File: src/rtl/toy_pack.sv
// Shared types and constants for the toy load/store unit memory arbiter.
// Holds bus payload structs, tracker entry layout and load extension helper.
package toy_pack;

    localparam int ADDR_WIDTH    = 32;
    localparam int REG_WIDTH     = 32;
    localparam int LSID_WIDTH    = 4;
    localparam int RD_WIDTH      = 5;
    localparam int INST_ID_WIDTH = 4;

    localparam logic [2:0] F3_LB  = 3'b000;
    localparam logic [2:0] F3_LH  = 3'b001;
    localparam logic [2:0] F3_LW  = 3'b010;
    localparam logic [2:0] F3_LBU = 3'b100;
    localparam logic [2:0] F3_LHU = 3'b101;

    localparam logic TOY_BUS_READ  = 1'b0;
    localparam logic TOY_BUS_WRITE = 1'b1;

    typedef struct packed {
        logic [ADDR_WIDTH-1:0]    mem_req_addr;
        logic [3:0]               mem_req_strb;
        logic [2:0]               funct3;
        logic [RD_WIDTH-1:0]      inst_rd;
        logic                     inst_fp_rd_en;
        logic [INST_ID_WIDTH-1:0] inst_id;
        logic [LSID_WIDTH-1:0]    lsid;
    } ldu_pkg;

    typedef struct packed {
        logic                  opcode;
        logic [ADDR_WIDTH-1:0] addr;
        logic [REG_WIDTH-1:0]  data;
        logic [3:0]            strb;
    } mem_req_pkg;

    typedef struct packed {
        logic [RD_WIDTH-1:0]      rd;
        logic                     fp_rd_en;
        logic [INST_ID_WIDTH-1:0] inst_id;
        logic [LSID_WIDTH-1:0]    lsid;
        logic [REG_WIDTH-1:0]     data;
    } ld_wb_pkg;

    typedef struct packed {
        logic                     is_load;
        logic [2:0]               funct3;
        logic [1:0]               off;
        logic [RD_WIDTH-1:0]      rd;
        logic                     fp_rd_en;
        logic [INST_ID_WIDTH-1:0] inst_id;
        logic [LSID_WIDTH-1:0]    lsid;
    } trk_entry_t;

    function automatic logic [REG_WIDTH-1:0] load_extend(
        input logic [2:0]           f3,
        input logic [REG_WIDTH-1:0] w
    );
        case (f3)
            F3_LB:   return {{(REG_WIDTH-8){w[7]}}, w[7:0]};
            F3_LBU:  return {{(REG_WIDTH-8){1'b0}}, w[7:0]};
            F3_LH:   return {{(REG_WIDTH-16){w[15]}}, w[15:0]};
            F3_LHU:  return {{(REG_WIDTH-16){1'b0}}, w[15:0]};
            default: return w;
        endcase
    endfunction

endpackage

File: src/rtl/toy_lsu_trk_fifo.sv
// In-order tracker FIFO for outstanding memory requests.
// Push and pop in the same cycle keep the count unchanged.
module toy_lsu_trk_fifo
    import toy_pack::*;
#(
    parameter int DEPTH = 4
) (
    input  logic                     clk,
    input  logic                     rst_n,
    input  logic                     push,
    input  logic                     pop,
    input  trk_entry_t               din,
    output logic                     full,
    output logic                     empty,
    output logic [$clog2(DEPTH):0]   count,
    output trk_entry_t               head
);

    localparam int PW = $clog2(DEPTH);
    localparam int CW = PW + 1;

    trk_entry_t        mem_q [DEPTH];
    trk_entry_t        mem_d [DEPTH];
    logic [PW-1:0]     wr_ptr_q, wr_ptr_d;
    logic [PW-1:0]     rd_ptr_q, rd_ptr_d;
    logic [CW-1:0]     cnt_q, cnt_d;
    logic              push_ok, pop_ok;

    assign full    = (cnt_q == CW'(DEPTH));
    assign empty   = (cnt_q == '0);
    assign count   = cnt_q;
    assign head    = mem_q[rd_ptr_q];
    assign push_ok = push && !full;
    assign pop_ok  = pop && !empty;

    always_comb begin
        mem_d    = mem_q;
        wr_ptr_d = wr_ptr_q;
        rd_ptr_d = rd_ptr_q;
        cnt_d    = cnt_q;
        if (push_ok) begin
            mem_d[wr_ptr_q] = din;
            wr_ptr_d        = wr_ptr_q + PW'(1);
        end
        if (pop_ok) begin
            rd_ptr_d = rd_ptr_q + PW'(1);
        end
        case ({push_ok, pop_ok})
            2'b10:   cnt_d = cnt_q + CW'(1);
            2'b01:   cnt_d = cnt_q - CW'(1);
            default: cnt_d = cnt_q;
        endcase
    end

    always_ff @(posedge clk) begin
        if (!rst_n) begin
            mem_q    <= '{default: '0};
            wr_ptr_q <= '0;
            rd_ptr_q <= '0;
            cnt_q    <= '0;
        end else begin
            mem_q    <= mem_d;
            wr_ptr_q <= wr_ptr_d;
            rd_ptr_q <= rd_ptr_d;
            cnt_q    <= cnt_d;
        end
    end

endmodule

File: src/rtl/toy_lsu_mem_arb.sv
// Round-robin load/store arbiter onto a single in-order memory port.
// Define TOY_LSU_ARB_PERF_EN to add saturating grant/stall counters.
module toy_lsu_mem_arb
    import toy_pack::*;
#(
    parameter int MAX_OUTSTANDING = 4
) (
    input  logic                  clk,
    input  logic                  rst_n,
    input  logic                  s_ld_vld,
    output logic                  s_ld_rdy,
    input  ldu_pkg                s_ld_pld,
    input  logic                  s_st_vld,
    output logic                  s_st_rdy,
    input  logic [ADDR_WIDTH-1:0] s_st_addr,
    input  logic [REG_WIDTH-1:0]  s_st_data,
    input  logic [3:0]            s_st_strb,
    input  logic [LSID_WIDTH-1:0] s_st_lsid,
    output logic                  m_mem_req_vld,
    input  logic                  m_mem_req_rdy,
    output mem_req_pkg            m_mem_req_pld,
    input  logic                  s_mem_ack_vld,
    input  logic [REG_WIDTH-1:0]  s_mem_ack_data,
    output logic                  m_ld_wb_vld,
    output ld_wb_pkg              m_ld_wb_pld,
    output logic                  m_st_done_vld,
    output logic [LSID_WIDTH-1:0] m_st_done_lsid,
`ifdef TOY_LSU_ARB_PERF_EN
    output logic [31:0]           perf_ld_grant_cnt,
    output logic [31:0]           perf_st_grant_cnt,
    output logic [31:0]           perf_full_stall_cnt,
`endif
    output logic                  err_sticky
);

    localparam int CW = $clog2(MAX_OUTSTANDING) + 1;

    logic                  slot_vld_q, slot_vld_d;
    mem_req_pkg            slot_q, slot_d;
    logic                  rr_st_q, rr_st_d;
    logic                  err_q, err_d;
    logic                  ld_wb_vld_q, ld_wb_vld_d;
    ld_wb_pkg              ld_wb_q, ld_wb_d;
    logic                  st_done_vld_q, st_done_vld_d;
    logic [LSID_WIDTH-1:0] st_done_lsid_q, st_done_lsid_d;

    logic                  can_take, ld_acc, st_acc, acc;
    logic [ADDR_WIDTH-1:0] req_addr;
    logic [3:0]            req_strb;
    logic [1:0]            req_off;
    logic [6:0]            strb_sh;
    trk_entry_t            trk_din, trk_head;
    logic                  trk_full, trk_empty, trk_pop;
    logic [CW-1:0]         trk_count;
    logic                  trk_count_unused;

    assign trk_count_unused = ^trk_count;

    // Credit check uses this cycle's count: a same-cycle ack frees nothing yet.
    always_comb begin
        can_take = rst_n && (!slot_vld_q || m_mem_req_rdy) && !trk_full;
        s_ld_rdy = can_take && (!s_st_vld || !rr_st_q);
        s_st_rdy = can_take && (!s_ld_vld || rr_st_q);
    end

    assign ld_acc   = s_ld_vld && s_ld_rdy;
    assign st_acc   = s_st_vld && s_st_rdy;
    assign acc      = ld_acc || st_acc;
    assign req_addr = ld_acc ? s_ld_pld.mem_req_addr : s_st_addr;
    assign req_strb = ld_acc ? s_ld_pld.mem_req_strb : s_st_strb;
    assign req_off  = req_addr[1:0];
    assign strb_sh  = {3'b000, req_strb} << req_off;
    assign trk_pop  = s_mem_ack_vld && !trk_empty;

    always_comb begin
        trk_din          = '0;
        trk_din.is_load  = ld_acc;
        trk_din.off      = req_off;
        trk_din.lsid     = ld_acc ? s_ld_pld.lsid : s_st_lsid;
        if (ld_acc) begin
            trk_din.funct3   = s_ld_pld.funct3;
            trk_din.rd       = s_ld_pld.inst_rd;
            trk_din.fp_rd_en = s_ld_pld.inst_fp_rd_en;
            trk_din.inst_id  = s_ld_pld.inst_id;
        end
    end

    always_comb begin
        slot_vld_d = slot_vld_q;
        slot_d     = slot_q;
        rr_st_d    = rr_st_q;
        if (acc) begin
            slot_vld_d    = 1'b1;
            slot_d.opcode = ld_acc ? TOY_BUS_READ : TOY_BUS_WRITE;
            slot_d.addr   = {req_addr[ADDR_WIDTH-1:2], 2'b00};
            slot_d.strb   = strb_sh[3:0];
            slot_d.data   = ld_acc ? '0 : (s_st_data << {req_off, 3'b000});
            rr_st_d       = ld_acc;
        end else if (m_mem_req_rdy) begin
            slot_vld_d = 1'b0;
        end
    end

    always_comb begin
        ld_wb_vld_d    = trk_pop && trk_head.is_load;
        st_done_vld_d  = trk_pop && !trk_head.is_load;
        ld_wb_d        = ld_wb_q;
        st_done_lsid_d = st_done_lsid_q;
        if (ld_wb_vld_d) begin
            ld_wb_d.rd       = trk_head.rd;
            ld_wb_d.fp_rd_en = trk_head.fp_rd_en;
            ld_wb_d.inst_id  = trk_head.inst_id;
            ld_wb_d.lsid     = trk_head.lsid;
            ld_wb_d.data     = load_extend(trk_head.funct3,
                s_mem_ack_data >> {trk_head.off, 3'b000});
        end
        if (st_done_vld_d) begin
            st_done_lsid_d = trk_head.lsid;
        end
        err_d = err_q || (acc && |strb_sh[6:4])
              || (s_mem_ack_vld && trk_empty);
    end

    always_ff @(posedge clk) begin
        if (!rst_n) begin
            slot_vld_q     <= 1'b0;
            slot_q         <= '0;
            rr_st_q        <= 1'b0;
            err_q          <= 1'b0;
            ld_wb_vld_q    <= 1'b0;
            ld_wb_q        <= '0;
            st_done_vld_q  <= 1'b0;
            st_done_lsid_q <= '0;
        end else begin
            slot_vld_q     <= slot_vld_d;
            slot_q         <= slot_d;
            rr_st_q        <= rr_st_d;
            err_q          <= err_d;
            ld_wb_vld_q    <= ld_wb_vld_d;
            ld_wb_q        <= ld_wb_d;
            st_done_vld_q  <= st_done_vld_d;
            st_done_lsid_q <= st_done_lsid_d;
        end
    end

    toy_lsu_trk_fifo #(
        .DEPTH (MAX_OUTSTANDING)
    ) u_trk (
        .clk   (clk),
        .rst_n (rst_n),
        .push  (acc),
        .pop   (trk_pop),
        .din   (trk_din),
        .full  (trk_full),
        .empty (trk_empty),
        .count (trk_count),
        .head  (trk_head)
    );

    assign m_mem_req_vld  = slot_vld_q;
    assign m_mem_req_pld  = slot_q;
    assign m_ld_wb_vld    = ld_wb_vld_q;
    assign m_ld_wb_pld    = ld_wb_q;
    assign m_st_done_vld  = st_done_vld_q;
    assign m_st_done_lsid = st_done_lsid_q;
    assign err_sticky     = err_q;

`ifdef TOY_LSU_ARB_PERF_EN
    logic [31:0] perf_ld_q, perf_ld_d;
    logic [31:0] perf_st_q, perf_st_d;
    logic [31:0] perf_fs_q, perf_fs_d;

    always_comb begin
        perf_ld_d = perf_ld_q;
        perf_st_d = perf_st_q;
        perf_fs_d = perf_fs_q;
        if (ld_acc && perf_ld_q != '1) perf_ld_d = perf_ld_q + 32'd1;
        if (st_acc && perf_st_q != '1) perf_st_d = perf_st_q + 32'd1;
        if ((s_ld_vld || s_st_vld) && trk_full && perf_fs_q != '1) begin
            perf_fs_d = perf_fs_q + 32'd1;
        end
    end

    always_ff @(posedge clk) begin
        if (!rst_n) begin
            perf_ld_q <= '0;
            perf_st_q <= '0;
            perf_fs_q <= '0;
        end else begin
            perf_ld_q <= perf_ld_d;
            perf_st_q <= perf_st_d;
            perf_fs_q <= perf_fs_d;
        end
    end

    assign perf_ld_grant_cnt   = perf_ld_q;
    assign perf_st_grant_cnt   = perf_st_q;
    assign perf_full_stall_cnt = perf_fs_q;
`endif

endmodule

File: config.mk
export PLATFORM = ihp-sg13g2
export DESIGN_NAME = toy_lsu_mem_arb
export DESIGN_NICKNAME = d
export VERILOG_FILES = /design/src/rtl/toy_pack.sv /design/src/rtl/toy_lsu_trk_fifo.sv /design/src/rtl/toy_lsu_mem_arb.sv
export SDC_FILE = /design/constraint.sdc
export NUM_CORES = 1
export LEC_CHECK = 0
export ABC_CLOCK_PERIOD_IN_PS = 2100
export BUFFER_PORTS_ARGS = -buffer_cell sg13g2_buf_2
export CAP_MARGIN = 20
export CORE_UTILIZATION = 30
export CTS_CLUSTER_DIAMETER = 200
export DETAILED_ROUTE_END_ITERATION = 10
export HOLD_SLACK_MARGIN = 0.1
export SLEW_MARGIN = 20
export SYNTH_ARGS = -nofsm -noshare
export SYNTH_HDL_FRONTEND = slang
export SYNTH_HIERARCHICAL = 1
export SYNTH_SLANG_ARGS = --single-unit
File: constraint.sdc
create_clock -name clk -period 2.1 [get_ports clk]
set_input_delay 0.21 -clock clk [delete_from_list [all_inputs] [get_ports clk]]
set_output_delay 0.21 -clock clk [all_outputs]
set_load 0.03 [all_outputs]
# Word-level counts from Yosys, hierarchy flattened
# Cells that the tools add are included.
[word_totals]
ff_bits = 209
in_bits = 163
output_inout_bits = 125
wordCells = 113
[op_classes]
addsub = 4
magnitude_cmp = 3
eq_ne = 6
shifts = 3
mux = 17
n_bitwise = 2
reduce_logical = 32
[ops]
columns = ["cell", "n"]
rows = [
  ["$pmux 32 s4", 1],
  ["$bwmux 80", 1],
  ["$mux 32", 2],
  ["$mux 20", 3],
  ["$bmux 20 s2", 1],
  ["$demux 20 s2", 1],
  ["$shl 32x5->32", 1],
  ["$shr 32x5->32", 1],
  ["$logic_and 1x1->1", 14],
  ["$mux 10", 1],
  ["$eq 3x3->1 const B", 3],
  ["$mux 4", 2],
  ["$logic_not 1->1", 7],
  ["$shl 4x2->7", 1],
  ["$ge 3x3->1 const B", 2],
  ["$logic_not 3->1", 2],
  ["$logic_or 1x1->1", 6],
  ["$not 2->3", 2],
  ["$pmux 3 s2", 1],
  ["$add 2x1->2 const B", 2],
  ["$reduce_bool 2->1", 2],
  ["$add 3x1->3 const B", 1],
  ["$eq 3x1->1 const B", 1],
  ["$lt 3x1->1 const B", 1],
  ["6 further kinds", 8],
]

# Depth between registers and ports, before layout
# Gate-level depths: netlist of the first run.
[depth]
ltp_word = 12
mapped_depth = 15
mapped_depth_nobuf = 10

# Hierarchy
# The synthesis of the first run kept the hierarchy.
[modules_own_cells]
columns = ["mod", "n_inst", "cells_per_inst", "area_each_um2"]
rows = [
  ["toy_lsu_mem_arb", 1, 770, 12189.2],
  ["toy_lsu_trk_fifo", 1, 435, 8266.4],
]

# Least setup slack after synthesis of the first run
# OpenSTA, ideal clock, no wires.
[synth_timing]
path_type = "reg2reg"
from = "reg u_trk.cnt_q[0] (netlist: u_trk/count[0])"
to = "reg u_trk/mem_q[61] (netlist bit)"
arrival_ns = 1.515
required_time_ns = 1.978
slack_ns = 0.464
stages_incl_launch_ff = 14
path_buffers = 5
period_less_slack_ns = 1.636
cell_sequence = "dfrbpq_1 buf_16 nand2b_2 nor2_1 nor2b_2 nand3_1 buf_2 buf_2 inv_1 buf_4 o21ai_1 nor3_2 buf_8 mux2_1"
[synth_via]
elab_chain_cells = 7
elab_cells_between_ends = 11
cone_classes = "eq/ne (1); mux (2); reduce/logical (8)"
[synth_rtl]
columns = ["item", "line_no", "source"]
rows = [
  ["start: declaration", "toy_lsu_trk_fifo.sv:26", "logic [CW-1:0] cnt_q, cnt_d;"],
  ["start signal: assignment", "toy_lsu_trk_fifo.sv:65", "cnt_q <= cnt_d;"],
  ["$eq 3x3->1 (*)", "toy_lsu_trk_fifo.sv:29", "assign full = (cnt_q == CW'(DEPTH));"],
  ["named net trk_full", "toy_lsu_mem_arb.sv:53", "logic trk_full, trk_empty, trk_pop;"],
  ["$logic_not 1->1 (*)", "toy_lsu_mem_arb.sv:61", "can_take = rst_n && (!slot_vld_q || m_mem_req_rdy) && !trk_full;"],
  ["$logic_and 1x1->1 (*)", "toy_lsu_mem_arb.sv:61", ""],
  ["$logic_and 1x1->1 (on tied branches)", "toy_lsu_mem_arb.sv:62, toy_lsu_mem_arb.sv:63", ""],
  ["$logic_and 1x1->1 (on tied branches)", "toy_lsu_mem_arb.sv:66, toy_lsu_mem_arb.sv:67", ""],
  ["$logic_or 1x1->1 (*)", "toy_lsu_mem_arb.sv:68", "assign acc = ld_acc || st_acc;"],
  ["named net acc", "toy_lsu_mem_arb.sv:47", "logic can_take, ld_acc, st_acc, acc;"],
  ["$logic_and 1x1->1 (*)", "toy_lsu_trk_fifo.sv:33", "assign push_ok = push && !full;"],
  ["end signal: assignment", "toy_lsu_trk_fifo.sv:62", "mem_q <= mem_d;"],
  ["end: declaration", "toy_lsu_trk_fifo.sv:22", "trk_entry_t mem_q [DEPTH];"],
]
# The timed path passes the listed nets; every way through them passes the cells marked *.
# A chain may end at the register's enable or synchronous reset.

# Worst setup path after layout of the first run
[layout_timing]
from = "reg u_trk.cnt_q[2] (netlist: u_trk/count[2])"
to = "reg slot_q (netlist bit m_mem_req_pld[47])"
[layout_via]
elab_chain_cells = 6
elab_cells_between_ends = 9
cone_classes = "eq/ne (1); mux (1); reduce/logical (7)"
[layout_rtl]
columns = ["item", "line_no", "source"]
rows = [
  ["$eq 3x3->1 (*)", "toy_lsu_trk_fifo.sv:29", ""],
  ["named net trk_full", "toy_lsu_mem_arb.sv:53", ""],
  ["$logic_not 1->1 (*)", "toy_lsu_mem_arb.sv:61", ""],
  ["$logic_and 1x1->1 (*)", "toy_lsu_mem_arb.sv:61", ""],
  ["$logic_and 1x1->1 (on tied branches)", "toy_lsu_mem_arb.sv:62, toy_lsu_mem_arb.sv:63", ""],
  ["$logic_and 1x1->1 (on tied branches)", "toy_lsu_mem_arb.sv:66, toy_lsu_mem_arb.sv:67", ""],
  ["$mux 32 or $logic_or 1x1->1 (tied branches)", "toy_lsu_mem_arb.sv:69, toy_lsu_mem_arb.sv:68", ""],
  ["end signal: assignment", "toy_lsu_mem_arb.sv:136", "slot_q <= slot_d;"],
  ["end: declaration", "toy_lsu_mem_arb.sv:39", "mem_req_pkg slot_q, slot_d;"],
]
# Marks and branches as above.

==> results.cfg, run 1 <==
[outcome]
status = completed

[power]
power.share.sequential_pct = 56.2
switchingPower_uw = 1790
clockPowerShare_pct = 33.9
switching_share_pct = 18.0
ir_drop_mv = 7.61
power.leakage_uw = 2.66
power_density_nw_per_um2 = 370
intPower_uw = 8150
pwr-share-comb_pct = 9.9

[timing]
relSlewSlack_pct = 82.7
hold_ws_ps = 128
setup_tns_ps = 0
worst_slew_pin_slew_ps = 434
worst_clock_skew_ps = 7.68
finalSetupViolations = 0
fmax_mhz = 528
fanout_violations = 0
fin_crit_sh_pct = 90.1
hold_viol_final = 0
finalMaxSlewViolations = 0
fin_crit_ps = 1890
rsz0062_at_grt = no

[routing]
drt_iter0_drc = 658
vias = 10400
route.detailed.drc = 0
ant_nets = 0
routed_via_density = 5.69
wl_per_cell_um = 28.2
wirelength_mm = 51.6
drt_pass1_iterations = 5

[cells_and_area]
nNetsFinal = 1989
fillCellCount = 4170
areaGrowthSynthToFinish_pct = 31.3
final_cell_area_um2 = 26900
drive_gt1_share_pct = 19.2
insertedDiodeCount = 0
layout_common_cells = buf_2 (294), nand2_1 (229), dfrbpq_1 (209), tiehi (209), a21oi_1 (128)
final_common_cell = buf_2

[critical_path]
critical_path.most_common_cell = buf_1
cp.required_ps = 2280
crit_type = reg -> reg
startpoint = u_trk/count[2]
critPathCaptureType = flop
worst_ep_arrival_time_ps = 2080
crit_path_max_incr_delay_ps = 400
r2r_start = u_trk/count[2]
cp_max_fo = 8
crit_path_start_kind = flop
critical_path.slowest_cell = dlygate4sd3_1
worstPathCellList = nand2b_2 -> nor2_1 -> nor2b_2 -> nand4_1 -> inv_4 -> buf_1 -> buf_1 -> a22oi_1 -> a21oi_1 -> dlygate4sd3_1

[global_route]
grt_overflow = 0
antenna_found_initial = 0
grt_pass1_wl_mm = 77.4
grt_pass1_vias = 10600
grt_max_degree = 9
grt_use_total_pct = 7.45

[synthesis]
synth_top_area_share_pct = 50.1
synthCells = 1205
synth_xor_area_share_pct = 0.284
ys_seq_area_share_pct = 50.1
syn_area_um2 = 20500
syn_avg_cell_area_um2 = 17.0
synth.largest_area_cell = dfrbpq_1
synth_warnings = 4
synth_cell_types = 38
ys_seq_elements = 209
synth_comb_area_leader = simple AND/OR/NAND/NOR gates
synth_simple_gate_area_share_pct = 19.6
synth_compound_area_share_pct = 14.7
ys.flop_type = dfrbpq_1
yosys-top-cells-area = dfrbpq_1 (50%), nand2_1 (8.1%), a21oi_1 (5.7%)
synth.area.mux_share_pct = 8.90

[die]
die-area_um2 = 87700
ioPinCount = 288
die_h_um = 296
nWellTaps = 0
initial_core_util_pct = 30.5
coreArea_um2 = 67000
die_x_um = 296
rows = 68

[cts]
cts_root_buf = buf_8
clkSlewWorstSetupHoldPaths_ps = 30
clk_latency_ps = 310
clockBufferDepth = 3
cts_sinks = 209
htree_num_levels = 2
numCtsBuffers = 32
cts_tree = done

[place]
place_area_um2 = 24400
hpwlAfterDp_mm = 41.1
gp_congestion = 0.564
io_buffers = 285

[min_path]
hold_class = in -> reg
min_from = s_st_data[15]

[run]
maxCapViolCount = 0
[Yosys cell counts (all sizes together), types with 12 or more instances]
master  number
nand2      229
dfrbpq     209
a21oi      130
o21ai      119
buf        108
and2       102
mux2        54
a22oi       47
nand3       46
nor2        33
mux4        22
nand3b      13
inv         12
nor2b       12
[per-layer routing]
metal | up-vias | track usage, % | share of wire, % | wire length [µm]
Metal1 | 5384 | - | - | -
Metal2 | 4742 | 19.0 | 54 | 27600
Metal3 | 271 | 11.6 | 43 | 22200
Metal4 | 5 | 0 | 3.4 | 1750
Metal5 | - | 0 | 0.021 | 11
[timing repair]
item	4_1_cts	5_1_grt
resized for setup	0	3
hold endpoints to repair	43	1
hold buffers	60	1
setup endpoints to repair	0	5
setup buffers	0	1
[through the flow]
stage / worst slack, ps / total power [µW] / instances / utilization, %
after floorplan: 464 / 6210 / 1413 / -
after global placement: 345 / 6510 / 1730 / 36.4
after detailed placement: 319 / 6520 / 1730 / 36.4
after CTS: 69.9 / 9980 / 1825 / 40.1
after global routing: 16.3 / 10200 / 1827 / 40.1
final: 208 / 9940 / 1827 / 40.1
[area by class of cell]
cell class	instances	area, µm²	share of cell area, %
inverters	12	74.4	0.277
repair buffers	487	4680	17.4
clock inverters	1	5.44	0.0203
multi-input cells	873	8890	33.1
flip-flops and latches	209	10200	38.1
clock buffers	34	1430	5.34
tie cells	211	1530	5.70
[power by group through the flow]
stage	logic [µW]	clock network (µW)	registers, µW
2_1_floorplan	519	0	5690
3_3_place_gp	885	0	5630
3_5_place_dp	894	0	5630
4_1_cts	975	3430	5580
5_1_grt	1070	3580	5590
6_report	989	3370	5580
[worst paths after layout]
check	endpoint	slack, ps	cells after the start
setup / recovery	m_mem_req_pld[47]	210	10
hold reg to reg	u_trk/mem_q[39]	290	2
setup reg to reg	m_mem_req_pld[47]	210	10
hold / removal	m_mem_req_pld[19]	130	3
[logic make-up after synthesis]
logic type / Yosys count
AO/OA/AOI/OAI: 313
buffers and inverters: 120
other: 3
multiplexers: 76
AND/OR/NAND/NOR: 480
XOR/XNOR: 4
flip-flops: 209
[state kept, by name (all words and copies together), names as in the netlist]
register	count
m_ld_wb_vld	1
err_sticky	1
m_mem_req_pld	67
m_mem_req_vld	1
m_ld_wb_pld	46
m_st_done_vld	1
u_trk/mem_q	80
u_trk/rd_ptr_q	2
u_trk/wr_ptr_q	2
u_trk/count	3
rr_st_q	1
m_st_done_lsid	4
[worst max-delay path, delay by kind of cell (launching register included)]
family	cells	cell delay, ps
flip-flops	1	230
AO/OA/AOI/OAI	2	190
buffers and inverters	4	940
AND/OR/NAND/NOR	4	420
(Power assumes the default switching activity.)
==> inputs of run 2 (changes only) <==
Settings changed: SYNTH_HIERARCHICAL 1 to unset.
==> run 2 against run 1 <==
Against the previous run: non-clock buffer count is 5 higher; critical path depth stayed put; synthesized cell count is 4.6% lower; global-route usage is 0.20 points lower; critical endpoint is now m_mem_req_pld[61]; largest cell class unchanged; largest power group unchanged.
==> results.cfg, run 2 <==
[place]
post-place-ws_ps = 178
hpwlAfterDp_mm = 38.9
place_inst = 1669
io_buffers = 285
gp_congestion = 0.574

[cts]
cts_root_buf = buf_8
cts_sinks = 209
clkSlewWorstSetupHoldPaths_ps = 30
cts_tree = done
numCtsBuffers = 32
clockBufferDepth = 3
htree_num_levels = 2
clk_latency_ps = 310

[cells_and_area]
final_common_cell = buf_2
layout_common_cells = buf_2 (291), dfrbpq_1 (209), tiehi (209)
largest_register_ff_count = 80
areaGrowthSynthToFinish_pct = 32.6
drive_gt1_share_pct = 19.4
postLayoutCoreUtil_pct = 40.6
insertedDiodeCount = 0
nNetsFinal = 1937
fin_cells = 1775
top_register = u_trk.mem_q

[global_route]
grt_max_degree = 9
grt_pass1_vias = 10300
gr-usage-metal4_pct = 0
grt_overflow = 0
grt_pass1_wl_mm = 73.4
grt_use_metal2_pct = 17.6
grt-busiest-layer = Metal2
antenna_found_initial = 0
use_metal3_pct = 11.9
grt_use_total_pct = 7.26

[power]
power_density_nw_per_um2 = 386
power.leakage_uw = 2.57
pwr-share-comb_pct = 11.9
power.share.sequential_pct = 55.2
switching_share_pct = 18.4
ir_drop_mv = 9.16
clockPowerShare_pct = 32.9
intPower_uw = 8340
power_uw = 10200
switchingPower_uw = 1890

[timing]
relSlewSlack_pct = 83.6
worst_slew_pin_slew_ps = 411
fanout_violations = 0
finalSetupViolations = 0
worst_clock_skew_ps = 11.6
fmax_mhz = 504
fin_crit_ps = 1980
fin_crit_sh_pct = 94.5
finalMaxSlewViolations = 0
hold_ws_ps = 126
layout_setup_ws_ps = 116
hold_viol_final = 0

[critical_path]
critical_path.slowest_cell = dlygate4sd3_1
worst_ep_arrival_time_ps = 2180
critPathCaptureType = flop
crit_path_max_incr_delay_ps = 390
crit_path_start_kind = flop
rr_worst_depth = 10
rrSetupSlack_ps = 120
cp_max_fo = 8
crit_type = reg -> reg
cp.required_ps = 2290
worstPathCellList = nor2_1 -> a221oi_1 -> buf_2 -> nand2_1 -> buf_1 -> buf_1 -> buf_2 -> a22oi_1 -> a21oi_1 -> dlygate4sd3_1

[synthesis]
synth_top_area_share_pct = 51.2
synth_warnings = 1
synth_cell_types = 36
synthCells = 1150
yosys-top-cells-count = dfrbpq_1 (209), nand2_1 (168), o21ai_1 (139), a21oi_1 (89), mux2_1 (59)
syn_avg_cell_area_um2 = 17.4
ys.flop_type = dfrbpq_1
ys_seq_area_share_pct = 51.2
syn_area_um2 = 20000
synth.largest_area_cell = dfrbpq_1
yosys-top-cells-area = dfrbpq_1 (51%), o21ai_1 (6.3%), nand2_1 (6.1%)
ys_seq_elements = 209
synth_most_common_cell = dfrbpq_1

[die]
die-area_um2 = 85900
ioPinCount = 288
nWellTaps = 0
initial_core_util_pct = 30.6
die_x_um = 293
rows = 67
die_h_um = 293
coreArea_um2 = 65300

[outcome]
status = completed

[min_path]
hold_class = in -> reg
hold_depth = 3

[routing]
wirelength_mm = 49.1
route.detailed.drc = 0
drt_iter0_drc = 566
drt_pass1_iterations = 5
vias = 9971
wl_per_cell_um = 27.7
routed_via_density = 5.62
ant_nets = 0

[run]
maxCapViolCount = 0
## run 2: changes by cell type in the layout (fill, tap and decap cells not counted), sizes merged, moves of 11 or more
cell | previous run | this run
nand2 | 229 | 170
inv | 13 | 24
a21o | 8 | 26
nand3 | 46 | 29
and2 | 102 | 58
o21ai | 119 | 139
nand2b | 11 | 45
a21oi | 130 | 99
nor2 | 33 | 54
## run 2: worst paths after layout
kind                        start           endpoint
setup / recovery   u_trk.count[0]  m_mem_req_pld[61]
hold / removal       s_ld_pld[30]  m_mem_req_pld[45]
setup reg to reg   u_trk.count[0]  m_mem_req_pld[61]
hold reg to reg   m_ld_wb_pld[10]    m_ld_wb_pld[10]
## run 2: logic make-up (layout without fill, tap and decap cells)
| logic type | count (synthesis) | after routing | synth area share, % |
|---|---|---|---|
| xor+xnor | 5 | 5 | 0.363 |
| simple gates | 401 | 401 | 16.6 |
| other cells | 2 | 211 | 0.0726 |
| compound gates | 318 | 318 | 15.8 |
| mux | 81 | 81 | 9.55 |
| buf+inv | 134 | 550 | 6.43 |
| flops | 209 | 209 | 51.2 |
## run 2: layout make-up
type / instances / area [µm²]
flip-flops and latches: 209 / 10200
fillers: 4056 / 38800
tie cells: 211 / 1530
clock inverters: 1 / 5.44
clock buffers: 34 / 1430
repair buffers: 492 / 4710
multi-input cells: 805 / 8460
inverters: 23 / 131
## run 2: per-stage QoR
stage | cell area [µm²] | setup TNS (ps)
after floorplan | 21500 | 0
after global placement | 23900 | 0
after detailed placement | 23900 | 0
after CTS | 26500 | 0
after global routing | 26500 | -18.2
final | 26500 | 0
## run 2: routing by layer
layer   share of wire [%]  up-vias  wire [µm]
Metal1                  -     5199          -
Metal2                 52     4542      25600
Metal3                 45      230      22200
Metal4                2.6        0       1270
Metal5                  0        -          0
## run 2: timing repair
action / in CTS / in global routing
endpoints found under the setup margin: 0 / 27
setup buffers: 0 / 4
hold buffers: 67 / 0
resized for setup: 0 / 6
hold endpoints to repair: 44 / 0
## run 2: power by group through the flow
stage	sequential, µW	clock, µW	combinational (µW)
final	5650	3360	1220
after global routing	5660	3570	1320
after CTS	5650	3420	1210
after detailed placement	5690	0	1120
after global placement	5690	0	1110
after floorplan	5760	0	703
## run 2: critical path, delay by kind of cell, from the launching register on
family / cells / cell delay (ps)
buffers and inverters: 5 / 1050
AO/OA/AOI/OAI: 3 / 380
flip-flops: 1 / 230
AND/OR/NAND/NOR: 2 / 200
==> inputs of run 3 (changes only) <==
Settings changed: CORE_ASPECT_RATIO set to 1.5, SETUP_SLACK_MARGIN set to 0.05, SYNTH_HIERARCHICAL set to 1.
==> run 3 against run 2 <==
Against the previous run: worst setup slack better by 220 ps; count of clock-buffer cells in the layout stayed put; combinational power is 25% lower; cell count is 0.17% higher; via count is 1.5% higher; largest cell class unchanged; core utilization is 2.0 points lower; sequential share of layout area is 0.63 points higher; clock skew is 1.7 ps lower; global-route usage hardly changed; critical path type unchanged.
==> results.cfg, run 3 (synthesized netlist as in run 1, its figures left out) <==
[die]
initial_core_util_pct = 30.3
die-area_um2 = 88100
coreArea_um2 = 67500
die_h_um = 355
ioPinCount = 288
die_x_um = 248
nWellTaps = 0
rows = 84

[timing]
worst_clock_skew_ps = 9.91
fin_crit_ps = 1760
rsz0062_at_grt = no
fanout_violations = 0
fin_crit_sh_pct = 83.9
setup_tns_ps = 0
hold_viol_final = 0
fmax_mhz = 567
finalSetupViolations = 0
finalMaxSlewViolations = 0
worst_slew_pin_slew_ps = 484
relSlewSlack_pct = 80.7

[cells_and_area]
postLayoutCoreUtil_pct = 38.6
final_cell_area_um2 = 26100
final_common_cell = buf_2
insertedDiodeCount = 0
fin_cells = 1778
areaGrowthSynthToFinish_pct = 27.5
nNetsFinal = 1940
layout_common_cells = buf_2 (295), nand2_1 (229), dfrbpq_1 (209), tiehi (209), buf_1 (134)
drive_gt1_share_pct = 19.7
top_register = u_trk/mem_q
fillCellCount = 4305
largest_register_ff_count = 80

[routing]
routed_via_density = 5.69
wl_per_cell_um = 28.3
drt_pass1_iterations = 5
route.detailed.drc = 0
drt_iter0_drc = 553
ant_nets = 0
vias = 10100
wirelength_mm = 50.3

[cts]
cts_root_buf = buf_16
cts_sinks = 209
cts_tree = done
clockBufferDepth = 3
clkSlewWorstSetupHoldPaths_ps = 30
numCtsBuffers = 32
htree_num_levels = 2
clk_latency_ps = 250

[critical_path]
r2r_start = u_trk/rd_ptr_q[0]
endpoint = m_ld_wb_pld[21]
reg2reg_to = m_ld_wb_pld[21]
startpoint = u_trk/rd_ptr_q[0]
rrSetupSlack_ps = 340
cp_max_fo = 8
critPathCaptureType = flop
worst_ep_arrival_time_ps = 1880
crit_type = reg -> reg
rr_worst_depth = 7
crit_path_start_kind = flop
cp.required_ps = 2220

[power]
power_density_nw_per_um2 = 386
ir_drop_mv = 8.31
power.leakage_uw = 2.72

[place]
io_buffers = 285
hpwlAfterDp_mm = 41.5
gp_congestion = 0.504
place_inst = 1739
place_area_um2 = 24500

[global_route]
grt_use_total_pct = 7.29
antenna_found_initial = 0
grt_overflow = 0
grt_max_degree = 9
grt_pass1_vias = 10300
grt_pass1_wl_mm = 74.9

[run]
maxCapViolCount = 0

[min_path]
hold_class = in -> reg

[outcome]
status = completed
[run 3: cell count changes in the layout (fill, tap and decap cells not counted), moves of 8 or more]
cell	delta
a21oi_1	+39
nand2b_1	-36
nor2_1	-22
a21oi_2	-8
and2_1	+45
inv_1	-13
nand3_1	+17
a21o_1	-19
nand2_1	+61
dlygate4sd3_1	-63
o21ai_1	-20
[run 3: worst min-delay path by stage]
stage,cells past startpoint,slack (ps),to,start
after detailed placement,2,280,m_mem_req_pld[34],m_mem_req_pld[34]
after global placement,2,280,m_mem_req_pld[34],m_mem_req_pld[34]
after floorplan,2,270,u_trk/mem_q[34],u_trk/mem_q[34]
final,3,130,m_mem_req_pld[44],s_st_addr[8]
after CTS,3,100,m_mem_req_pld[44],s_st_addr[8]
after global routing,3,100,m_mem_req_pld[44],s_st_addr[8]
[run 3: timing repair]
| action | 4_1_cts | 5_1_grt |
|---|---|---|
| gates resized for setup | 0 | 0 |
| setup buffers | 0 | 0 |
| endpoints found under the hold margin | 3 | 1 |
| hold buffers | 3 | 1 |
[run 3: metrics by stage]
| step | power [µW] | hold slack (ps) | setup slack [ps] |
|---|---|---|---|
| after detailed placement | 6530 | 279 | 344 |
| final | 10100 | 132 | 337 |
| after global routing | 10300 | 100 | 236 |
| after global placement | 6510 | 276 | 336 |
| after CTS | 10100 | 101 | 346 |
| after floorplan | 6210 | 266 | 464 |
[run 3: critical path, stage by stage (launching register included)]
cell      delay (ps)
dfrbpq_1         360
buf_2            280
mux4_1           220
and2_1           230
buf_1            190
buf_1            180
o21ai_1           80
a21oi_1           80
[run 3: layer usage]
layer | global-route usage (%) | up-vias | wire length, µm
Metal3 | 11.5 | 222 | 22500
Metal4 | 0.229 | 3 | 1440
Metal5 | 0 | - | 46
Metal1 | - | 5291 | -
Metal2 | 18.0 | 4607 | 26400
[run 3: layout make-up]
type                       instances  area [µm²]  area share (%)
tie                              211        1530            5.87
clock buffer                      34        1540            5.91
sequential                       209       10200            39.3
clock inverter                     1        5.44          0.0209
multi-input combinational        873        8890            34.1
timing repair buffer             438        3800            14.6
inverter                          12        74.4           0.285
[run 3: where the power goes]
group	switching (µW)	internal, µW	total, µW
combinational	533	376	909
sequential	42.3	5540	5580
clock	1210	2360	3570
total	1780	8270	10100
